The PDK used here is IHP SG13G2 with a modified .lib file: the timing, capacitance and power values were changed, while the .lef, .gds and wire RC files are unchanged. All results below are for the modified .lib, and differ from what the original PDK gives.

<file path="config.mk">
export PLATFORM = ihp-sg13g2
export DESIGN_NAME = sqrt_sched_flat
export DESIGN_NICKNAME = d
export VERILOG_FILES = /design/src/rtl/sqrt_sched_if.sv /design/src/rtl/sqrt_sched.sv /design/src/flat_wrapper.sv
export SDC_FILE = /design/constraint.sdc
export NUM_CORES = 1
export LEC_CHECK = 0
export BUFFER_PORTS_ARGS = -buffer_cell sg13g2_buf_2
export CORE_MARGIN = 25
export CORE_UTILIZATION = 50
export CTS_CLUSTER_SIZE = 7
export DETAILED_ROUTE_END_ITERATION = 7
export HOLD_SLACK_MARGIN = 0.06
export LIB_FILES = /design/modified/sg13g2_stdcell_typ_1p20V_25C.lib
export PLACE_DENSITY = 0.76
export SYNTH_ARGS = -nofsm -noshare
export SYNTH_HDL_FRONTEND = slang
export SYNTH_SLANG_ARGS = --single-unit
</file>
<file path="constraint.sdc">
create_clock -name clk -period 2.33 [get_ports clk]
set_input_delay 0.466 -clock clk [delete_from_list [all_inputs] [get_ports clk]]
set_output_delay 0.466 -clock clk [all_outputs]
set_load 0.02 [all_outputs]
</file>
<file path="src/rtl/sqrt_sched_if.sv">
// Request/response bundle between the QR column-norm engines and the shared
// square-root scheduler.
interface sqrt_sched_if #(
  parameter int N_REQ = 4,
  parameter int IN_W  = 56,
  parameter int OUT_W = IN_W / 2,
  parameter int ID_W  = $clog2(N_REQ)
);
  logic [N_REQ-1:0]      req_valid;
  logic [N_REQ*IN_W-1:0] req_data;
  logic [N_REQ-1:0]      req_ready;
  logic                  rsp_valid;
  logic [ID_W-1:0]       rsp_id;
  logic [OUT_W-1:0]      rsp_data;
  logic                  rsp_ready;
  logic                  busy;

  modport master (
    output req_valid, req_data, rsp_ready,
    input  req_ready, rsp_valid, rsp_id, rsp_data, busy
  );

  modport slave (
    input  req_valid, req_data, rsp_ready,
    output req_ready, rsp_valid, rsp_id, rsp_data, busy
  );
endinterface

</file>
<file path="src/rtl/sqrt_sched.sv">
// Round-robin scheduler around one non-restoring integer square-root engine
// (one root bit per clock), returning results tagged with the requester index.
module sqrt_sched #(
  parameter int N_REQ = 4,
  parameter int IN_W  = 56,
  parameter int OUT_W = IN_W / 2,
  parameter int ID_W  = $clog2(N_REQ)
) (
  input  logic         clk,
  input  logic         rst_n,
  sqrt_sched_if.slave  bus
);
  localparam int R_W   = OUT_W + 2;
  localparam int CNT_W = $clog2(OUT_W);
  localparam int IDX_W = ID_W + 1;

  typedef enum logic [1:0] {IDLE, CALC, DONE} state_t;

  state_t           state_q, state_d;
  logic [IN_W-1:0]  a_q, a_d;
  logic [R_W-1:0]   r_q, r_d;
  logic [OUT_W-1:0] q_q, q_d;
  logic [CNT_W-1:0] cnt_q, cnt_d;
  logic [ID_W-1:0]  id_q, id_d;
  logic [ID_W-1:0]  last_q, last_d;
  logic [N_REQ-1:0] req_ready_d;

  logic [IN_W-1:0] radicand [N_REQ];

  generate
    for (genvar gi = 0; gi < N_REQ; gi++) begin : g_slice
      assign radicand[gi] = bus.req_data[gi*IN_W +: IN_W];
    end
  endgenerate

  // Scan offsets from N_REQ down to 1 so the smallest offset past last_q wins.
  logic             grant_any;
  logic [ID_W-1:0]  winner;
  logic [IDX_W-1:0] idx;

  always_comb begin
    grant_any = 1'b0;
    winner    = '0;
    idx       = '0;
    for (int i = N_REQ; i >= 1; i--) begin
      idx = {1'b0, last_q} + IDX_W'(i);
      if (idx >= IDX_W'(N_REQ)) begin
        idx = idx - IDX_W'(N_REQ);
      end
      if (bus.req_valid[idx[ID_W-1:0]]) begin
        grant_any = 1'b1;
        winner    = idx[ID_W-1:0];
      end
    end
  end

  logic [R_W-1:0] left, right, r_new;

  assign left  = {r_q[OUT_W-1:0], a_q[IN_W-1 -: 2]};
  assign right = {q_q, r_q[R_W-1], 1'b1};
  assign r_new = r_q[R_W-1] ? (left + right) : (left - right);

  always_comb begin
    state_d     = state_q;
    a_d         = a_q;
    r_d         = r_q;
    q_d         = q_q;
    cnt_d       = cnt_q;
    id_d        = id_q;
    last_d      = last_q;
    req_ready_d = '0;
    unique case (state_q)
      IDLE: begin
        if (grant_any) begin
          req_ready_d[winner] = 1'b1;
          a_d     = radicand[winner];
          id_d    = winner;
          q_d     = '0;
          r_d     = '0;
          cnt_d   = '0;
          state_d = CALC;
        end
      end
      CALC: begin
        a_d   = a_q << 2;
        r_d   = r_new;
        q_d   = {q_q[OUT_W-2:0], ~r_new[R_W-1]};
        cnt_d = cnt_q + 1'b1;
        if (cnt_q == CNT_W'(OUT_W - 1)) begin
          state_d = DONE;
        end
      end
      DONE: begin
        // Fairness pointer advances only once the result has left the block.
        if (bus.rsp_ready) begin
          last_d  = id_q;
          state_d = IDLE;
        end
      end
      default: state_d = IDLE;
    endcase
  end

  always_ff @(posedge clk or negedge rst_n) begin
    if (!rst_n) begin
      state_q <= IDLE;
      a_q     <= '0;
      r_q     <= '0;
      q_q     <= '0;
      cnt_q   <= '0;
      id_q    <= '0;
      last_q  <= ID_W'(N_REQ - 1);
    end else begin
      state_q <= state_d;
      a_q     <= a_d;
      r_q     <= r_d;
      q_q     <= q_d;
      cnt_q   <= cnt_d;
      id_q    <= id_d;
      last_q  <= last_d;
    end
  end

  assign bus.req_ready = req_ready_d;
  assign bus.rsp_valid = (state_q == DONE);
  assign bus.rsp_data  = (state_q == DONE) ? q_q  : '0;
  assign bus.rsp_id    = (state_q == DONE) ? id_q : '0;
  assign bus.busy      = (state_q != IDLE);
endmodule

</file>
<file path="src/flat_wrapper.sv">
// flat-port wrapper written by rule: the top's interface ports become plain ports
module sqrt_sched_flat 
#(
  parameter int N_REQ = 4,
  parameter int IN_W  = 56,
  parameter int OUT_W = IN_W / 2,
  parameter int ID_W  = $clog2(N_REQ)
)
  (clk, rst_n, bus_req_valid, bus_req_data, bus_rsp_ready, bus_req_ready, bus_rsp_valid, bus_rsp_id, bus_rsp_data, bus_busy);
  sqrt_sched_if #(.N_REQ(N_REQ), .IN_W(IN_W), .OUT_W(OUT_W), .ID_W(ID_W)) bus_i ();
  input  logic clk;
  input  logic rst_n;
  input wire logic [$bits(bus_i.req_valid)-1:0] bus_req_valid;
  input wire logic [$bits(bus_i.req_data)-1:0] bus_req_data;
  input wire logic [$bits(bus_i.rsp_ready)-1:0] bus_rsp_ready;
  output wire logic [$bits(bus_i.req_ready)-1:0] bus_req_ready;
  output wire logic [$bits(bus_i.rsp_valid)-1:0] bus_rsp_valid;
  output wire logic [$bits(bus_i.rsp_id)-1:0] bus_rsp_id;
  output wire logic [$bits(bus_i.rsp_data)-1:0] bus_rsp_data;
  output wire logic [$bits(bus_i.busy)-1:0] bus_busy;
  assign bus_i.req_valid = bus_req_valid;
  assign bus_i.req_data = bus_req_data;
  assign bus_i.rsp_ready = bus_rsp_ready;
  assign bus_req_ready = bus_i.req_ready;
  assign bus_rsp_valid = bus_i.rsp_valid;
  assign bus_rsp_id = bus_i.rsp_id;
  assign bus_rsp_data = bus_i.rsp_data;
  assign bus_busy = bus_i.busy;
  sqrt_sched #(.N_REQ(N_REQ), .IN_W(IN_W), .OUT_W(OUT_W), .ID_W(ID_W)) u_core (.clk(clk), .rst_n(rst_n), .bus(bus_i));
endmodule
</file>
<file path="ihp-sg13g2_excerpts/config.mk">
# Some lines of ihp-sg13g2/config.mk
# A value set with ?= is a default, which the design's own settings replace.
export DONT_USE_CELLS += \
sg13g2_lgcp_1 \
sg13g2_sighold \
sg13g2_slgcp_1 \
sg13g2_dfrbp_2
export IO_PLACER_V ?= Metal2
export IO_PLACER_H ?= Metal3
export MIN_ROUTING_LAYER    ?= Metal2
export MAX_ROUTING_LAYER    ?= Metal5
</file>
<file path="ihp-sg13g2_excerpts/tech.lef">
# Some lines of ihp-sg13g2/lef/sg13g2_tech.lef
LAYER Metal2
  TYPE ROUTING ;
  DIRECTION VERTICAL ;
  PITCH 0.48 ;
  WIDTH 0.20 ;
END Metal2
LAYER Metal3
  TYPE ROUTING ;
  DIRECTION HORIZONTAL ;
  PITCH 0.42 ;
  WIDTH 0.20 ;
END Metal3
LAYER Metal4
  TYPE ROUTING ;
  DIRECTION VERTICAL ;
  PITCH 0.48 ;
  WIDTH 0.20 ;
END Metal4
LAYER Metal5
  TYPE ROUTING ;
  DIRECTION HORIZONTAL ;
  PITCH 0.42 ;
  WIDTH 0.20 ;
END Metal5
# Some lines of ihp-sg13g2/lef/sg13g2_stdcell.lef
SITE CoreSite
  CLASS CORE ;
  SIZE 0.48 BY 3.78 ;
END CoreSite
</file>
<file path="ihp-sg13g2_excerpts/setRC.tcl">
# Some lines of ihp-sg13g2/setRC.tcl
# Resistance in kohm and capacitance in pF, per um of wire. Final timing uses extracted values instead.
set_layer_rc -layer Metal2 -resistance 2.53519E-03 -capacitance 1.69121E-04
set_layer_rc -layer Metal3 -resistance 1.54329E-03 -capacitance 1.82832E-04
set_layer_rc -layer Metal4 -resistance 6.31424E-04 -capacitance 1.66454E-04
set_layer_rc -layer Metal5 -resistance 6.84051E-04 -capacitance 8.57431E-05
set_wire_rc -signal -resistance 2.07259E-03 -capacitance 1.73072E-04
set_wire_rc -clock -resistance 2.48603E-03 -capacitance 1.44812E-04
</file>
<file path="ihp-sg13g2_excerpts/modified/cells.lib">
/* modified .lib: these are not the original PDK's values */
/* An excerpt, not the whole library; the values are the modified ones that the flow read. It holds,
   for a selection of cell families, the type with the most instances after synthesis of the first
   run. It also covers part of the worst setup path after synthesis of the first run. Delay tables
   are given for some arcs of that path, cut to the rows and columns near its slews and loads. Where
   several tables fit an arc's edges, the slowest sets its delay; tables that set no delay on this
   path are left out. Further tables are examples, with their first few index points only.
   Everything else is left out. */
/* /design/modified/sg13g2_stdcell_typ_1p20V_25C.lib (modified) */
library (sg13g2_stdcell_typ_1p20V_25C) {
  delay_model : table_lookup;
  capacitive_load_unit (1,pf);
  leakage_power_unit : "1pW";
  time_unit : "1ns";
  voltage_unit : "1V";
  input_threshold_pct_fall : 50;
  input_threshold_pct_rise : 50;
  nom_voltage : 1.2;
  output_threshold_pct_fall : 50;
  output_threshold_pct_rise : 50;
  slew_lower_threshold_pct_fall : 20;
  slew_lower_threshold_pct_rise : 20;
  slew_upper_threshold_pct_fall : 80;
  slew_upper_threshold_pct_rise : 80;
  power_lut_template (POWER_7x7ds1) {
    variable_1 : input_transition_time;
    variable_2 : total_output_net_capacitance;
  }
  lu_table_template (TIMING_DELAY_7x7ds1) {
    variable_1 : input_net_transition;
    variable_2 : total_output_net_capacitance;
  }
  power_lut_template (passive_POWER_7x1ds1) {
    variable_1 : input_transition_time;
  }
  cell (sg13g2_a221oi_1) {
    area : 14.5152;
    pin (Y) {
      direction : "output";
      function : "!((A1*A2)+(B1*B2)+C1)";
      max_capacitance : 0.3;
      timing () {
        related_pin : "C1";
        timing_sense : negative_unate;
        timing_type : combinational;
        when : "(!A1 * !A2 * B1 * !B2)";
        cell_rise (TIMING_DELAY_7x7ds1) {
          index_1 ("0.0186, 0.0966");
          index_2 ("0.001, 0.0234");
          values ( \
            "0.0565769, 0.211933", \
            "0.0829871, 0.241967" \
          );
        }
      }
    }
    pin (A1) {
      direction : "input";
      capacitance : 0.00255123;
    }
    pin (A2) {
      direction : "input";
      capacitance : 0.00258212;
    }
    pin (B1) {
      direction : "input";
      capacitance : 0.0025151;
    }
    pin (B2) {
      direction : "input";
      capacitance : 0.00259771;
    }
    pin (C1) {
      direction : "input";
      capacitance : 0.00245607;
    }
  }
  cell (sg13g2_a22oi_1) {
    area : 10.8486;
    cell_leakage_power : 124.979;
    pin (Y) {
      direction : "output";
      function : "!((A1*A2)+(B1*B2))";
      max_capacitance : 0.3;
      internal_power () {
        related_pin : "B2";
        rise_power (POWER_7x7ds1) {
          index_1 ("0.0186, 0.0966");
          index_2 ("0.001, 0.0234, 0.039");
          values ( \
            "0.00312684, 0.0034221, 0.00340784", \
            "0.00280686, 0.00314887, 0.00322187" \
          );
        }
      }
    }
    pin (A1) {
      direction : "input";
      capacitance : 0.0026691;
    }
    pin (A2) {
      direction : "input";
      capacitance : 0.00266229;
    }
    pin (B1) {
      direction : "input";
      capacitance : 0.00261257;
    }
    pin (B2) {
      direction : "input";
      capacitance : 0.00259324;
    }
  }
  cell (sg13g2_and2_1) {
    area : 9.072;
    cell_leakage_power : 93.5748;
    pin (X) {
      direction : "output";
      function : "(A*B)";
      max_capacitance : 0.3;
      timing () {
        related_pin : "A";
        timing_sense : positive_unate;
        timing_type : combinational;
        cell_rise (TIMING_DELAY_7x7ds1) {
          index_1 ("0.0186, 0.0966");
          index_2 ("0.001, 0.0234");
          values ( \
            "0.0477342, 0.097259", \
            "0.0709108, 0.121136" \
          );
        }
      }
    }
    pin (A) {
      direction : "input";
      capacitance : 0.00272054;
    }
    pin (B) {
      direction : "input";
      capacitance : 0.00271365;
    }
  }
  cell (sg13g2_buf_1) {
    area : 7.2576;
    cell_leakage_power : 77.2219;
    pin (X) {
      direction : "output";
      function : "A";
      max_capacitance : 0.3;
    }
    pin (A) {
      direction : "input";
      capacitance : 0.00215022;
    }
  }
  cell (sg13g2_buf_4) {
    area : 14.5152;
    pin (X) {
      direction : "output";
      function : "A";
      max_capacitance : 1.2;
      timing () {
        related_pin : "A";
        timing_sense : positive_unate;
        timing_type : combinational;
        cell_fall (TIMING_DELAY_7x7ds1) {
          index_1 ("0.0186, 0.0966");
          index_2 ("0.001, 0.0936, 0.156");
          values ( \
            "0.0430868, 0.0873857, 0.111821", \
            "0.0688931, 0.113888, 0.138431" \
          );
        }
      }
    }
    pin (A) {
      direction : "input";
      capacitance : 0.00351704;
    }
  }
  cell (sg13g2_dfrbpq_1) {
    area : 48.9888;
    cell_leakage_power : 301.204;
    pin (Q) {
      direction : "output";
      function : "IQ";
      max_capacitance : 0.3;
      timing () {
        related_pin : "CLK";
        timing_sense : non_unate;
        timing_type : rising_edge;
        cell_rise (TIMING_DELAY_7x7ds1) {
          index_1 ("0.0186, 0.0966, 0.174");
          index_2 ("0.001, 0.0234");
          values ( \
            "0.12505, 0.177245", \
            "0.155106, 0.207762", \
            "0.175642, 0.2282" \
          );
        }
      }
    }
    pin (CLK) {
      direction : "input";
      capacitance : 0.00265889;
      internal_power () {
        rise_power (passive_POWER_7x1ds1) {
          index_1 ("0.0186, 0.0966");
          values ( \
            "0.00872697, 0.0084218" \
          );
        }
      }
    }
    pin (D) {
      direction : "input";
      capacitance : 0.00136284;
    }
    pin (RESET_B) {
      direction : "input";
      capacitance : 0.00488319;
    }
    ff (IQ,IQN) {
      clear : "RESET_B'";
      clocked_on : "CLK";
      next_state : "D";
    }
  }
  cell (sg13g2_inv_1) {
    area : 5.4432;
    cell_leakage_power : 56.0728;
    pin (Y) {
      direction : "output";
      function : "!(A)";
      max_capacitance : 0.3;
      timing () {
        related_pin : "A";
        timing_sense : negative_unate;
        timing_type : combinational;
        cell_rise (TIMING_DELAY_7x7ds1) {
          index_1 ("0.0186, 0.0966, 0.174");
          index_2 ("0.001, 0.0234, 0.039");
          values ( \
            "0.0162461, 0.0670686, 0.101228", \
            "0.0314684, 0.100629, 0.13615", \
            "0.0390728, 0.127214, 0.166877" \
          );
        }
      }
    }
    pin (A) {
      direction : "input";
      capacitance : 0.00283878;
    }
  }
  cell (sg13g2_mux4_1) {
    area : 38.1024;
    cell_leakage_power : 404.528;
    pin (X) {
      direction : "output";
      function : "(A0*(!S0*!S1))+(A1*(S0*!S1))+(A2*(!S0*S1))+(A3*(S0*S1))";
      max_capacitance : 0.3;
      timing () {
        related_pin : "A0";
        timing_sense : positive_unate;
        timing_type : combinational;
        cell_rise (TIMING_DELAY_7x7ds1) {
          index_1 ("0.0186, 0.0966");
          index_2 ("0.001, 0.0234, 0.039");
          values ( \
            "0.120994, 0.191114, 0.230685", \
            "0.149992, 0.220231, 0.259817" \
          );
        }
      }
      internal_power () {
        related_pin : "S1";
        rise_power (POWER_7x7ds1) {
          index_1 ("0.0186, 0.0966, 0.174");
          index_2 ("0.001, 0.0234");
          values ( \
            "0.00602354, 0.00626589", \
            "0.00626119, 0.00655474", \
            "0.00648147, 0.0067035" \
          );
        }
      }
    }
    pin (A0) {
      direction : "input";
      capacitance : 0.00264328;
    }
    pin (A1) {
      direction : "input";
      capacitance : 0.00262175;
    }
    pin (A2) {
      direction : "input";
      capacitance : 0.002642;
    }
    pin (A3) {
      direction : "input";
      capacitance : 0.00270067;
    }
    pin (S0) {
      direction : "input";
      capacitance : 0.00783634;
    }
    pin (S1) {
      direction : "input";
      capacitance : 0.00476715;
    }
  }
  cell (sg13g2_nand2_1) {
    area : 7.2576;
    cell_leakage_power : 60.9342;
    pin (Y) {
      direction : "output";
      function : "!(A*B)";
      max_capacitance : 0.3;
    }
    pin (A) {
      direction : "input";
      capacitance : 0.00245304;
    }
    pin (B) {
      direction : "input";
      capacitance : 0.0025314;
    }
  }
  cell (sg13g2_nand4_1) {
    area : 10.8864;
    pin (Y) {
      direction : "output";
      function : "!(A*B*C*D)";
      max_capacitance : 0.3;
      timing () {
        related_pin : "B";
        timing_sense : negative_unate;
        timing_type : combinational;
        cell_rise (TIMING_DELAY_7x7ds1) {
          index_1 ("0.0186, 0.0966");
          index_2 ("0.001, 0.0234");
          values ( \
            "0.0203082, 0.0615269", \
            "0.0389266, 0.0898118" \
          );
        }
      }
    }
    pin (A) {
      direction : "input";
      capacitance : 0.00244038;
    }
    pin (B) {
      direction : "input";
      capacitance : 0.00255879;
    }
    pin (C) {
      direction : "input";
      capacitance : 0.00257471;
    }
    pin (D) {
      direction : "input";
      capacitance : 0.00254944;
    }
  }
  cell (sg13g2_nor2_1) {
    area : 7.2576;
    cell_leakage_power : 77.9481;
    pin (Y) {
      direction : "output";
      function : "!(A+B)";
      max_capacitance : 0.3;
    }
    pin (A) {
      direction : "input";
      capacitance : 0.00322312;
    }
    pin (B) {
      direction : "input";
      capacitance : 0.0030942;
    }
  }
  cell (sg13g2_nor3_2) {
    area : 16.3296;
    pin (Y) {
      direction : "output";
      function : "!(A+B+C)";
      max_capacitance : 0.6;
      timing () {
        related_pin : "A";
        timing_sense : negative_unate;
        timing_type : combinational;
        cell_fall (TIMING_DELAY_7x7ds1) {
          index_1 ("0.0966, 0.174, 0.3294");
          index_2 ("0.001, 0.0468, 0.078");
          values ( \
            "0.0498199, 0.112879, 0.145623", \
            "0.0654328, 0.145129, 0.182912", \
            "0.0869381, 0.194338, 0.241742" \
          );
        }
      }
    }
    pin (A) {
      direction : "input";
      capacitance : 0.00610527;
    }
    pin (B) {
      direction : "input";
      capacitance : 0.00609691;
    }
    pin (C) {
      direction : "input";
      capacitance : 0.00590616;
    }
  }
  cell (sg13g2_o21ai_1) {
    area : 9.072;
    cell_leakage_power : 88.648;
    pin (Y) {
      direction : "output";
      function : "!((A1+A2)*B1)";
      max_capacitance : 0.3;
      timing () {
        related_pin : "A1";
        timing_sense : negative_unate;
        timing_type : combinational;
        cell_rise (TIMING_DELAY_7x7ds1) {
          index_1 ("0.0186, 0.0966, 0.174");
          index_2 ("0.001, 0.0234, 0.039");
          values ( \
            "0.0447838, 0.14983, 0.221759", \
            "0.0638834, 0.171541, 0.24366", \
            "0.0763023, 0.190123, 0.262505" \
          );
        }
      }
    }
    pin (A1) {
      direction : "input";
      capacitance : 0.00337155;
    }
    pin (A2) {
      direction : "input";
      capacitance : 0.0033406;
    }
    pin (B1) {
      direction : "input";
      capacitance : 0.00320963;
    }
  }
  cell (sg13g2_or2_1) {
    area : 9.072;
    cell_leakage_power : 114.895;
    pin (X) {
      direction : "output";
      function : "(A+B)";
      max_capacitance : 0.3;
    }
    pin (A) {
      direction : "input";
      capacitance : 0.00303656;
    }
    pin (B) {
      direction : "input";
      capacitance : 0.00282546;
    }
  }
  cell (sg13g2_or4_1) {
    area : 14.5152;
    pin (X) {
      direction : "output";
      function : "(A+B+C+D)";
      max_capacitance : 0.3;
      timing () {
        related_pin : "B";
        timing_sense : positive_unate;
        timing_type : combinational;
        cell_fall (TIMING_DELAY_7x7ds1) {
          index_1 ("0.0186, 0.0966, 0.174");
          index_2 ("0.001, 0.0234");
          values ( \
            "0.141433, 0.209241", \
            "0.162124, 0.230054", \
            "0.177572, 0.245978" \
          );
        }
      }
    }
    pin (A) {
      direction : "input";
      capacitance : 0.00318306;
    }
    pin (B) {
      direction : "input";
      capacitance : 0.00307149;
    }
    pin (C) {
      direction : "input";
      capacitance : 0.0030312;
    }
    pin (D) {
      direction : "input";
      capacitance : 0.00293022;
    }
  }
  cell (sg13g2_xnor2_1) {
    area : 14.5152;
    cell_leakage_power : 142.18;
    pin (Y) {
      direction : "output";
      function : "!(A^B)";
      max_capacitance : 0.3;
    }
    pin (A) {
      direction : "input";
      capacitance : 0.00539692;
    }
    pin (B) {
      direction : "input";
      capacitance : 0.00488478;
    }
  }
  cell (sg13g2_xor2_1) {
    area : 14.5152;
    pin (X) {
      direction : "output";
      function : "(A^B)";
      max_capacitance : 0.3;
      timing () {
        related_pin : "A";
        timing_sense : positive_unate;
        timing_type : combinational;
        when : "!B";
        cell_rise (TIMING_DELAY_7x7ds1) {
          index_1 ("0.0186, 0.0966");
          index_2 ("0.001, 0.0234, 0.039");
          values ( \
            "0.0854841, 0.244712, 0.352348", \
            "0.129355, 0.287777, 0.39568" \
          );
        }
      }
    }
    pin (A) {
      direction : "input";
      capacitance : 0.00551546;
    }
    pin (B) {
      direction : "input";
      capacitance : 0.00493019;
    }
  }
}
</file>
Results with the modified .lib:
* Use of the excerpt's cells after synthesis of the first run
** Cells by type
- dfrbpq_1 :: count 124, area 6074.6 um^2
- nand2_1 :: count 118, area 856.4 um^2
- buf_1 :: count 106, area 769.3 um^2
- a22oi_1 :: count 103, area 1117.4 um^2
- o21ai_1 :: count 80, area 725.8 um^2
- inv_1 :: count 79, area 430.0 um^2
- nor2_1 :: count 66, area 479.0 um^2
- xnor2_1 :: count 61, area 885.4 um^2
- mux4_1 :: count 56, area 2133.7 um^2
- and2_1 :: count 50, area 453.6 um^2
- xor2_1 :: count 20, area 290.3 um^2
- or2_1 :: count 18, area 163.3 um^2
- a221oi_1 :: count 15, area 217.7 um^2
- nand4_1 :: count 11, area 119.8 um^2
- or4_1 :: count 4, area 58.1 um^2
- buf_4 :: count 3, area 43.5 um^2
- nor3_2 :: count 2, area 32.7 um^2
- other types (15) :: count 193, area 1963.2 um^2
- total :: count 1109, area 16813.8 um^2

* Worst setup path after synthesis of the first run, arc by arc
Ideal clock, no wire load.
** Launch
- Path kind :: flip-flop to flip-flop
- Launch clock arrival :: 0.0000 ns
** Arcs
- dfrbpq_1 :: pins CLK to Q, edge in and out rise to rise, slew at the input 0.0000 ns, fanout 1, load capacitance 0.0165 pF, cell delay 0.1538 ns
- buf_16 :: pins A to X, edge in and out rise to rise, slew at the input 0.0612 ns, fanout 7, load capacitance 0.0365 pF, cell delay 0.0577 ns
- xor2_1 :: pins A to X, edge in and out rise to rise, slew at the input 0.0172 ns, fanout 5, load capacitance 0.0162 pF, cell delay 0.1929 ns
- a221oi_1 :: pins A2 to Y, edge in and out rise to fall, slew at the input 0.1910 ns, fanout 1, load capacitance 0.0024 pF, cell delay 0.1146 ns
- a221oi_1 :: pins C1 to Y, edge in and out fall to rise, slew at the input 0.0770 ns, fanout 3, load capacitance 0.0126 pF, cell delay 0.1585 ns
- nor3_2 :: pins A to Y, edge in and out rise to fall, slew at the input 0.2095 ns, fanout 3, load capacitance 0.0096 pF, cell delay 0.0864 ns
- o21ai_1 :: pins A1 to Y, edge in and out fall to rise, slew at the input 0.0571 ns, fanout 2, load capacitance 0.0079 pF, cell delay 0.0872 ns
- a21oi_2 :: pins A2 to Y, edge in and out rise to fall, slew at the input 0.0778 ns, fanout 4, load capacitance 0.0208 pF, cell delay 0.0995 ns
- nor4_2 :: pins C to Y, edge in and out fall to rise, slew at the input 0.0768 ns, fanout 2, load capacitance 0.0092 pF, cell delay 0.1398 ns
- nor4_2 :: pins B to Y, edge in and out rise to fall, slew at the input 0.1327 ns, fanout 3, load capacitance 0.0083 pF, cell delay 0.0718 ns
- a221oi_1 :: pins A2 to Y, edge in and out fall to rise, slew at the input 0.0456 ns, fanout 2, load capacitance 0.0053 pF, cell delay 0.1561 ns
- a22oi_1 :: pins A2 to Y, edge in and out rise to fall, slew at the input 0.1280 ns, fanout 1, load capacitance 0.0034 pF, cell delay 0.0913 ns
- buf_4 :: pins A to X, edge in and out fall to fall, slew at the input 0.0541 ns, fanout 6, load capacitance 0.0161 pF, cell delay 0.0621 ns
- or4_1 :: pins B to X, edge in and out fall to fall, slew at the input 0.0197 ns, fanout 1, load capacitance 0.0025 pF, cell delay 0.1462 ns
- nand4_1 :: pins B to Y, edge in and out fall to rise, slew at the input 0.0318 ns, fanout 1, load capacitance 0.0014 pF, cell delay 0.0241 ns
** At the end point
- Arrival :: 1.6421 ns
- Required time :: 2.2368 ns
- Setup slack :: 0.5947 ns

Results with the modified .lib:
==> impl_results.md, run 1 <==
* DP Area at 0.0193 sq mm
* Fin crit period at 2.20 ns
* Net count, final at 1675
* Core region area at 0.0332 sq mm
* Dominant synthesized flop cell: dfrbpq_1
* Final setup violating endpoints at 0
* Synth top area share at 0.361
* IO Count at 267
* Critical Path Fanout Max at 8
* # rows at 48
* Fraction of layout cells with a size suffix above 1 at 0.228
* Critical Path RT at 2.47 ns
* Synth Register Bits at 124
* Area grow syn2layout at 23.9%
* Largest net degree at the start of global routing at 17
* Reg clk slew, reported paths at 0.02 ns
* First-pass GRT wire length at 60700 microns
* Worst VDD drop at 8.62 mV
* Buffer and inverter count on the worst path at 3
* TritonCTS Buffers at 49
* Drt wl/cell at 27.7 microns
* Detail Route Metal3 WL at 18400 microns
* DR top layer: Metal4
* Slew margin rel. at 0.857
* Area leader, netlist: dfrbpq_1
* Syn nets at 1340
* Max-fanout violation count at 1
* Dpl hpwl at 32700 microns
* Vias at 8902
* Period utilisation layout at 0.944
* Hold-fix buffers, CTS at 0
* Metal4 routed wirelength at 1350 microns
* Sequential element share of the synthesized area at 0.361
* Final hold vios at 0
* Post-Syn Area at 0.0168 sq mm
* DR vias/cell at 6.16
* Final Util at 0.628
* Final ANT Viol Nets at 0
* Crit path max-delay family: simple AND/OR/NAND/NOR gates
* Final Worst Setup Slack at 0.131 ns
* Pre-CTS setup slack at 0.173 ns
* Crit. End Element: flip-flop
* WS Path Type: flip-flop to flip-flop
* Slew at the pin with the worst max-slew slack at 0.359 ns
* Hold WS at 0.205 ns
* CTS tree: done
* Max-cap violations at 0
* ANT cells at 0
* CP peak stage delay at 0.21 ns
* Initial drt markers at 453
* Die area at 0.0545 sq mm
* Metal2 WL at 20300 microns
* Critical Path AT at 2.34 ns
* Pre-antenna DRT Iters at 5
* Global placement routability congestion at 0.627
* Clock Latency Late Sink at 0.24 ns
* Final Skew at 0.00423 ns
* Tapcells at 0
* Slack of the worst reg-to-reg path at 0.13 ns
* Initial antenna violation count at 0
* Area contributors post-synth: dfrbpq_1 (36%), mux4_1 (13%), a22oi_1 (6.6%)
* Initial core utilization at 0.507
* Inst Count DP at 1387
* Final instance area at 0.0208 sq mm
* Worst path cell trace: buf_1, buf_1, xnor2_1, xnor2_1, nor3_1, nor2b_1, nand4_1, nand4_1, nor4_2, nor4_2, a221oi_1, a22oi_1, buf_2, or4_1, nand4_1
* Most common cell on crit path: nand4_1
* Leakage power at 0.767 uW
* Number of fill cells at 1686
* Syn Inst Count at 1109
* Outcome: finished with violations
* Number of global-route vias before repair at 9122
* FMAX at 455 MHz
* Slew Viols, Final at 0
* Synth top cells by count: dfrbpq_1 (124), nand2_1 (118), buf_1 (106)
* IO Port Bufs at 266
* # H-tree levels at 5
* Die Wd at 233 microns
* Top-count cell post-synth: dfrbpq_1
* CTS sink count at 124
* Class of the worst hold path: flip-flop to flip-flop
* Max Buffers Root-to-Sink at 3
* Fin cells at 1446
* Total Wirelength at 40100 microns
* Cell area power density at 597 mW/mm^2
* Yosys cell types at 32
* Failing checks: fanout limit
* Mean Syn Cell Area at 15.2 sq um
* Clock root cell: buf_8
* Die Height at 233 microns
* Grt total ovfl at 0
* Global Route Usage Sum at 0.0953
* Slowest-stage cell, CP: nor4_2
* Warning count from the yosys run at 1
* Critical Path Start Type: flip-flop
* Residual DRC count at 0
-- worst paths after layout --
path                                      from             end  cells after the start
worst max register to register  u_core.r_q[29]   u_core.q_q[0]                     15
max in group asynchronous                rst_n  u_core.a_q[29]                      4
worst min-delay path            u_core.a_q[39]  u_core.a_q[39]                      2
worst max-delay path            u_core.r_q[29]   u_core.q_q[0]                     15
min in group asynchronous                rst_n  u_core.r_q[25]                      1
worst min register to register  u_core.a_q[39]  u_core.a_q[39]                      2
-- layer usage --
metal,GRT usage,vias up
Metal5,0,-
Metal4,0.00272,0
Metal3,0.158,199
Metal2,0.228,3999
Metal1,-,4704
-- sequential cells by signal, indices dropped and copies added, names as in the netlist --
register	cells
u_core.last_q	2
u_core.q_q	28
u_core.state_q	2
u_core.cnt_q	5
u_core.a_q	56
u_core.id_q	2
u_core.r_q	29
-- cell families after synthesis --
kind of cell    after synthesis  share of synthesized area
simple gates                383                      0.197
compound gates              267                      0.162
buf+inv                     197                     0.0809
flops                       124                      0.361
xor+xnor                     81                     0.0699
mux                          57                      0.128
-- where the power goes --
part | internal (uW) | total [uW] | switching [uW]
clock | 1830 | 2600 | 772
sequential | 3470 | 4030 | 563
combinational | 2710 | 5810 | 3100
total | 8000 | 12400 | 4440
-- layout by cell type, fill, tap and decap left out --
master / instances
buf_2: 273
buf_1: 129
dfrbpq_1: 124
nand2_1: 118
a22oi_1: 103
inv_1: 83
o21ai_1: 80
nor2_1: 66
xnor2_1: 61
a21oi_1: 57
mux4_1: 56
and2_1: 50
buf_8: 33
nand2b_1: 23
nand3_1: 22
nor3_1: 21
nor2b_1: 20
xor2_1: 20
or2_1: 18
buf_16: 16
a221oi_1: 15
a21o_1: 11
nand4_1: 11
or3_1: 8
nand3b_1: 7
and3_1: 6
nor4_2: 4
or4_1: 4
nor4_1: 3
nor3_2: 2
mux2_1: 1
a21oi_2: 1
-- repair_timing --
action | CTS | global route
endpoints found under the setup margin | 0 | 2
resized for setup | 0 | 1
setup buffers | 0 | 6
endpoints found under the hold margin | 0 | 0
-- cell type report --
type                            instances  area (sq um)  area share
Clock buffer                           49          1500      0.0722
Clock inverter                          4          21.8     0.00104
Inverter                               79           430      0.0206
Multi-Input combinational cell        788          9390       0.451
Sequential cell                       124          6070       0.292
Timing Repair Buffer                  402          3410       0.164
-- worst reg2reg max path: stages, from the launching register on --
cell and delay (ns):
dfrbpq_1 0.18, buf_1 0.13, buf_1 0.14, xnor2_1 0.18, xnor2_1 0.20, nor3_1 0.09
nor2b_1 0.09, nand4_1 0.03, nand4_1 0.17, nor4_2 0.21, nor4_2 0.09, a221oi_1 0.20
a22oi_1 0.12, buf_2 0.08, or4_1 0.16, nand4_1 0.03
-- metrics by stage --
stage	setup TNS [ns]	total power [uW]
floorplan	0	8500
global placement	0	9490
detailed placement	0	9690
CTS	0	12300
global route	-0.0314	13300
finish	0	12400
Power figures use the tool's default switching activity.
==> run 2: changes to the inputs <==
--- a/config.mk
+++ b/config.mk
@@ -6,13 +6,15 @@
 export NUM_CORES = 1
 export LEC_CHECK = 0
 export BUFFER_PORTS_ARGS = -buffer_cell sg13g2_buf_2
+export CELL_PAD_IN_SITES_DETAIL_PLACEMENT = 1
+export CELL_PAD_IN_SITES_GLOBAL_PLACEMENT = 1
 export CORE_MARGIN = 25
-export CORE_UTILIZATION = 50
+export CORE_UTILIZATION = 43
 export CTS_CLUSTER_SIZE = 7
 export DETAILED_ROUTE_END_ITERATION = 7
 export HOLD_SLACK_MARGIN = 0.06
 export LIB_FILES = /design/modified/sg13g2_stdcell_typ_1p20V_25C.lib
-export PLACE_DENSITY = 0.76
+export PLACE_DENSITY_LB_ADDON = 0.1
 export SYNTH_ARGS = -nofsm -noshare
 export SYNTH_HDL_FRONTEND = slang
 export SYNTH_SLANG_ARGS = --single-unit
Results with the modified .lib:
==> run 2 against run 1 <==
Effect of this change:
- the run still ends with fanout limit unresolved
- clock skew hardly changed
- worst hold slack hardly changed
- sequential share of layout area hardly changed
- worst setup slack better by 0.069 ns
- critical endpoint unchanged
- routed wire length is 15% higher
- die area is 13% higher
- critical path type unchanged
- sequential power hardly changed
- design area hardly changed
- highest routed layer unchanged
==> impl_results.md, run 2 (same netlist as run 1, synthesis figures left out) <==
* Clock Latency Late Sink at 0.24 ns (about the same)
* Crit path max-delay family: simple AND/OR/NAND/NOR gates
* Final hold vios at 0 (unchanged)
* Leakage power at 0.900 uW (+17%)
* Die Wd at 248 microns (+6.2%)
* Slew Viols, Final at 0 (unchanged)
* WS Path Type: flip-flop to flip-flop
* IO Count at 267 (unchanged)
* Reg clk slew, reported paths at 0.02 ns (about the same)
* Detail Route Metal3 WL at 21000 microns (+14%)
* Initial antenna violation count at 0 (unchanged)
* Residual DRC count at 0 (unchanged)
* Largest net degree at the start of global routing at 17 (unchanged)
* TritonCTS Buffers at 49 (unchanged)
* Clock root cell: buf_8
* DR vias/cell at 6.20 (+0.69%)
* CP peak stage delay at 0.23 ns (+0.02 ns)
* Critical Path AT at 2.27 ns (-0.07 ns)
* Die Height at 248 microns (+6.2%)
* Total Wirelength at 46000 microns (+15%)
* Slew margin rel. at 0.872 (+0.0150)
* Dpl hpwl at 37900 microns (+16%)
* Max Buffers Root-to-Sink at 3 (unchanged)
* Pre-CTS setup slack at 0.159 ns (-0.0145 ns)
* Most common cell on crit path: nand4_1
* Crit. End Element: flip-flop
* Max FFs per register at 56 (unchanged)
* IO Port Bufs at 266 (unchanged)
* Initial drt markers at 504 (+11%)
* ANT cells at 0 (unchanged)
* Unrepaired setup endpoints after global routing: no
* Number of global-route vias before repair at 9836 (+7.8%)
* CTS sink count at 124 (unchanged)
* Vias at 8951 (+0.55%)
* Metal2 WL at 24400 microns (+20%)
* Largest regs: u_core.a_q x56, u_core.r_q x29, u_core.q_q x28
* Largest Register: u_core.a_q
* Critical Path Start Type: flip-flop
* Cell area power density at 603 mW/mm^2 (+1.1%)
* Buffer and inverter count on the worst path at 4 (+1)
* FMAX at 469 MHz (+3.2%)
* Pre-antenna DRT Iters at 4 (-1)
* Final setup violating endpoints at 0 (unchanged)
* # H-tree levels at 5 (unchanged)
* Final Worst Setup Slack at 0.200 ns (+0.0689 ns)
* Initial core utilization at 0.442 (-0.0646)
* Critical Path Fanout Max at 8 (unchanged)
* Die area at 0.0614 sq mm (+13%)
* Critical Path RT at 2.47 ns (about the same)
* Area grow syn2layout at 23.8% (about the same)
* Max-cap violations at 0 (unchanged)
* Grt total ovfl at 0 (unchanged)
* Global Route Usage Sum at 0.0985 (+0.00319)
* # rows at 51 (+6.3%)
* Fraction of layout cells with a size suffix above 1 at 0.229 (+0.00101)
* Period utilisation layout at 0.914 (-0.0296)
* Tapcells at 0 (unchanged)
* Slowest-stage cell, CP: xnor2_1
* Worst path cell trace: buf_2, buf_1, buf_1, xnor2_1, nor3_1, nor2b_1, nand4_1, nand4_1, nor4_2, nor4_2, a221oi_1, a22oi_1, buf_2, or4_1, nand4_1
* CTS tree: done
* Final Skew at 0.00405 ns (-0.000187 ns)
* Commonest non-fill, non-tap cells in the layout: buf_2 (274), buf_1 (126), dfrbpq_1 (124), nand2_1 (118), a22oi_1 (103)
* Hold WS at 0.205 ns (-0.000309 ns)
* Net count, final at 1673 (-0.12%)
* Max-fanout violation count at 1 (unchanged)
* Core region area at 0.0380 sq mm (+15%)
* Slew at the pin with the worst max-slew slack at 0.321 ns (-0.0376 ns)
* Most common cell after layout, fill and taps aside: buf_2
* First-pass GRT wire length at 70400 microns (+16%)
* Worst VDD drop at 15.8 mV (+83%)
* Outcome: finished with violations
* Metal4 routed wirelength at 533 microns (-61%)
* Drt wl/cell at 31.9 microns (+15%)
* Fin Setup TNS at 0 ns (unchanged)
* Total Power at 12600 uW (+1.0%)
* Final ANT Viol Nets at 0 (unchanged)
* Global placement routability congestion at 0.614 (-2.0%)
* Class of the worst hold path: flip-flop to flip-flop
* Fin crit period at 2.13 ns (-0.0689 ns)
* Failing checks: fanout limit
-- run 2: worst min-delay path, cell delays in order (launching register included) --
cell and delay, ns:
dfrbpq_1 0.13, nand2_1 0.02, o21ai_1 0.02
-- run 2: area by class of cell --
type	count	area (sq um)
Multi-Input combinational cell	788	9390
Sequential cell	124	6070
Clock inverter	4	21.8
Timing Repair Buffer	400	3400
Fill cell	2607	17200
Clock buffer	49	1500
Inverter	79	430
-- run 2: metal layers --
layer	global-route usage	part of all wire
Metal2	0.243	0.53
Metal3	0.159	0.46
Metal4	0	0.012
Metal5	0	0
-- run 2: timing repair --
item / 4_1_cts / 5_1_grt
gates resized for setup: 0 / 1
hold buffers: 0 / 0
setup buffers: 0 / 2
setup endpoints to repair: 0 / 2
hold endpoints to repair: 0 / 0
-- run 2: report_power, final --
part / switching [uW] / internal [uW] / total (uW)
registers: 575 / 3470 / 4040
logic: 3210 / 2690 / 5900
clock network: 798 / 1830 / 2630
-- run 2: stage by stage --
step                area, sq um  cells   util
floorplan                 16800   1109      -
global placement          19300   1389  0.507
detailed placement        19300   1389  0.507
CTS                       20800   1442  0.547
global route              20800   1444  0.548
finish                    20800   1444  0.548
-- run 2: final timing paths --
check | from | endpoint | slack, ns | depth (start not counted)
max in group asynchronous | rst_n | u_core.cnt_q[0] | 1.38 | 6
setup reg to reg | u_core.r_q[29] | u_core.q_q[0] | 0.20 | 15
hold / removal | u_core.a_q[35] | u_core.a_q[35] | 0.20 | 2
min in group asynchronous | rst_n | u_core.a_q[38] | 0.39 | 1
setup / recovery | u_core.r_q[29] | u_core.q_q[0] | 0.20 | 15
hold reg to reg | u_core.a_q[35] | u_core.a_q[35] | 0.20 | 2
==> run 3: changes to the inputs <==
--- a/config.mk
+++ b/config.mk
@@ -15,6 +15,7 @@
 export HOLD_SLACK_MARGIN = 0.06
 export LIB_FILES = /design/modified/sg13g2_stdcell_typ_1p20V_25C.lib
 export PLACE_DENSITY_LB_ADDON = 0.1
+export SLEW_MARGIN = 5
 export SYNTH_ARGS = -nofsm -noshare
 export SYNTH_HDL_FRONTEND = slang
 export SYNTH_SLANG_ARGS = --single-unit
==> constraint.sdc (replaced) <==
create_clock -name clk -period 2.2 [get_ports clk]
set_input_delay 0.44 -clock clk [delete_from_list [all_inputs] [get_ports clk]]
set_output_delay 0.44 -clock clk [all_outputs]
set_load 0.02 [all_outputs]
Results with the modified .lib:
==> run 3 against run 2 <==
Effect of this change:
- the run still ends with fanout limit unresolved
- maximum frequency rose by 3.8%
- worst setup slack got worse by 0.052 ns
- largest cell class unchanged
- clock skew rose by 0.0011 ns
- global-route usage fell by 0.10 points
- largest power group unchanged
- worst hold slack improved by 0.0011 ns
- routed wire length fell by 0.30%
- sequential share of layout area fell by 0.15 points
- clock power rose by 6%
- sequential cell count did not move
- critical path type unchanged
==> impl_results.md, run 3 (same netlist as run 1, synthesis figures left out) <==
* Max-cap violations at 0 (unchanged)
* FMAX at 487 MHz (+3.8%)
* Failing checks: fanout limit
* CTS sink count at 124 (unchanged)
* Switching power at 4860 uW (+6.2%)
* Critical Path AT at 2.19 ns (-0.08 ns)
* Initial antenna violation count at 0 (unchanged)
* Global Route Usage Sum at 0.0975 (-0.000995)
* Global placement routability congestion at 0.615 (about the same)
* Pre-antenna DRT Iters at 5 (+1)
* Inst Count DP at 1398 (+0.65%)
* Max-fanout violation count at 1 (unchanged)
* Most common cell after layout, fill and taps aside: buf_2
* Critical Path Fanout Max at 8 (unchanged)
* DR vias/cell at 6.23 (+0.46%)
* Final instance area at 0.0209 sq mm (+0.53%)
* Total Wirelength at 45900 microns (-0.30%)
* Largest Register: u_core.a_q
* Clock root cell: buf_8
* Largest net degree at the start of global routing at 17 (unchanged)
* Net count, final at 1686 (+0.78%)
* Hold WS at 0.206 ns (+0.00112 ns)
* Global Route Metal4 Usage at 0.00134 (+0.00134)
* Fraction of layout cells with a size suffix above 1 at 0.227 (-0.00135)
* Crit. End Element: flip-flop
* Final hold vios at 0 (unchanged)
* Worst VDD drop at 12.8 mV (-19%)
* Initial core utilization at 0.442 (unchanged)
* Unrepaired setup endpoints after global routing: no
* Leakage power at 0.888 uW (-1.3%)
* Final setup violating endpoints at 0 (unchanged)
* Clock share of power at 0.209 (about the same)
* Fin crit period at 2.05 ns (-0.0775 ns)
* Initial drt markers at 443 (-12%)
* Clock Latency Late Sink at 0.24 ns (about the same)
* Slew Viols, Final at 0 (unchanged)
* Fin Setup TNS at 0 ns (unchanged)
* Total Power at 13400 uW (+6.5%)
* Vias at 9073 (+1.4%)
* Tapcells at 0 (unchanged)
* Outcome: finished with violations
* Metal2 usage at 0.235 (-0.00872)
* Cell area power density at 639 mW/mm^2 (+5.9%)
* Combinational power share at 0.471 (+0.002)
* Area grow syn2layout at 24.5%
* DP Area at 0.0193 sq mm (+0.41%)
* IO Count at 267 (unchanged)
* Final Skew at 0.00514 ns (+0.00109 ns)
* Cell internal pwr at 8510 uW (+6.6%)
* Residual DRC count at 0 (unchanged)
* Metal3 Track Usage GR at 0.161 (+0.00227)
* Slowest-stage cell, CP: xnor2_1
* CTS tree: done
* Worst path cell trace: buf_2, buf_1, buf_1, xnor2_1, nor3_1, nor2b_1, nand4_1, nand4_1, nor4_2, nor4_2, a221oi_1, a22oi_1, buf_2, or4_1, nand4_1
* CP peak stage delay at 0.25 ns (+0.02 ns)
* Critical Path Start Type: flip-flop
* Die area at 0.0614 sq mm (unchanged)
* Drt wl/cell at 31.5 microns (-1.2%)
* Number of global-route vias before repair at 9848 (+0.12%)
* Sequential Power Share at 0.320 (-0.002)
* Slew at the pin with the worst max-slew slack at 0.467 ns (+0.146 ns)
* Die Wd at 248 microns (unchanged)
* Commonest non-fill, non-tap cells in the layout: buf_2 (274), buf_1 (138), dfrbpq_1 (124), nand2_1 (118), a22oi_1 (103)
* Final ANT Viol Nets at 0 (unchanged)
* Fin cells at 1457 (+0.90%)
* Reg clk slew, reported paths at 0.02 ns (about the same)
* Largest regs: u_core.a_q x56, u_core.r_q x29, u_core.q_q x28
* # rows at 51 (unchanged)
* Dpl hpwl at 37800 microns (-0.30%)
* ANT cells at 0 (unchanged)
* Die Height at 248 microns (unchanged)
* Period utilisation layout at 0.933 (+0.0188)
* IO Port Bufs at 266 (unchanged)
* Most Crowded Layer GR: Metal2
* Hold-fix buffers, CTS at 0 (unchanged)
* Slew margin rel. at 0.814 (-0.0584)
* Max Buffers Root-to-Sink at 3 (unchanged)
* Class of the worst hold path: flip-flop to flip-flop
* Grt total ovfl at 0 (unchanged)
* Number of fill cells at 2622 (+0.58%)
* Most common cell on crit path: nand4_1
* Max FFs per register at 56 (unchanged)
* Critical Path RT at 2.34 ns (-0.13 ns)
* TritonCTS Buffers at 49 (unchanged)
* Switching Share at 0.364 (-0.000829)
* First-pass GRT wire length at 69400 microns (-1.4%)
* WS Path Type: flip-flop to flip-flop
* Core region area at 0.0380 sq mm (unchanged)
* # H-tree levels at 5 (unchanged)
==> run 3: cell count changes in the layout (fill, tap and decap cells not counted), sizes merged <==
cell  previous run  this run
buf            449       462
==> run 3: layout make-up <==
type	instances	area, sq um	share of cell area
clock buffers	49	1500	0.0718
repair buffers	413	3510	0.168
flip-flops and latches	124	6070	0.290
inverters	79	430	0.0205
clock inverters	4	21.8	0.00104
multi-input cells	788	9390	0.449
==> run 3: routing by layer <==
metal / share of wire / routed length (microns)
Metal5: 0 / 0
Metal2: 0.52 / 23800
Metal4: 0.016 / 753
Metal3: 0.47 / 21400
==> run 3: critical path: cells and delay by family (launching register included) <==
family	cells	cell delay, ns
compound gates	2	0.26
xor+xnor	1	0.25
buf+inv	4	0.40
flops	1	0.20
simple gates	8	0.85
==> run 3: repair_timing <==
item                                    CTS  global route
endpoints found under the setup margin    0             3
resized for setup                         0             1
endpoints found under the hold margin     0             0
setup buffers                             0             6
==> run 3: path summary, 6_finish.rpt <==
kind	start	slack (ns)	to	depth (start not counted)
setup / recovery	u_core.r_q[29]	0.15	u_core.q_q[0]	15
setup reg to reg	u_core.r_q[29]	0.15	u_core.q_q[0]	15
hold / removal	u_core.a_q[31]	0.21	u_core.a_q[31]	2
min in group asynchronous	rst_n	0.40	u_core.a_q[36]	1
max in group asynchronous	rst_n	1.33	u_core.a_q[7]	4
hold reg to reg	u_core.a_q[31]	0.21	u_core.a_q[31]	2
==> run 3: power groups by stage <==
| stage | combinational (uW) | clock [uW] | sequential (uW) |
|---|---|---|---|
| floorplan | 5150 | 0 | 3860 |
| global placement | 6000 | 0 | 4270 |
| detailed placement | 6150 | 0 | 4290 |
| CTS | 6220 | 2820 | 4290 |
| global route | 7020 | 2940 | 4390 |
| finish | 6300 | 2790 | 4290 |
==> run 3: stage by stage <==
stage                      util  setup WS (ns)
after global placement    0.509          0.211
after detailed placement  0.509          0.115
after CTS                 0.549          0.106
after global routing      0.550        0.00377
after floorplan               -          0.465
final                     0.550          0.147
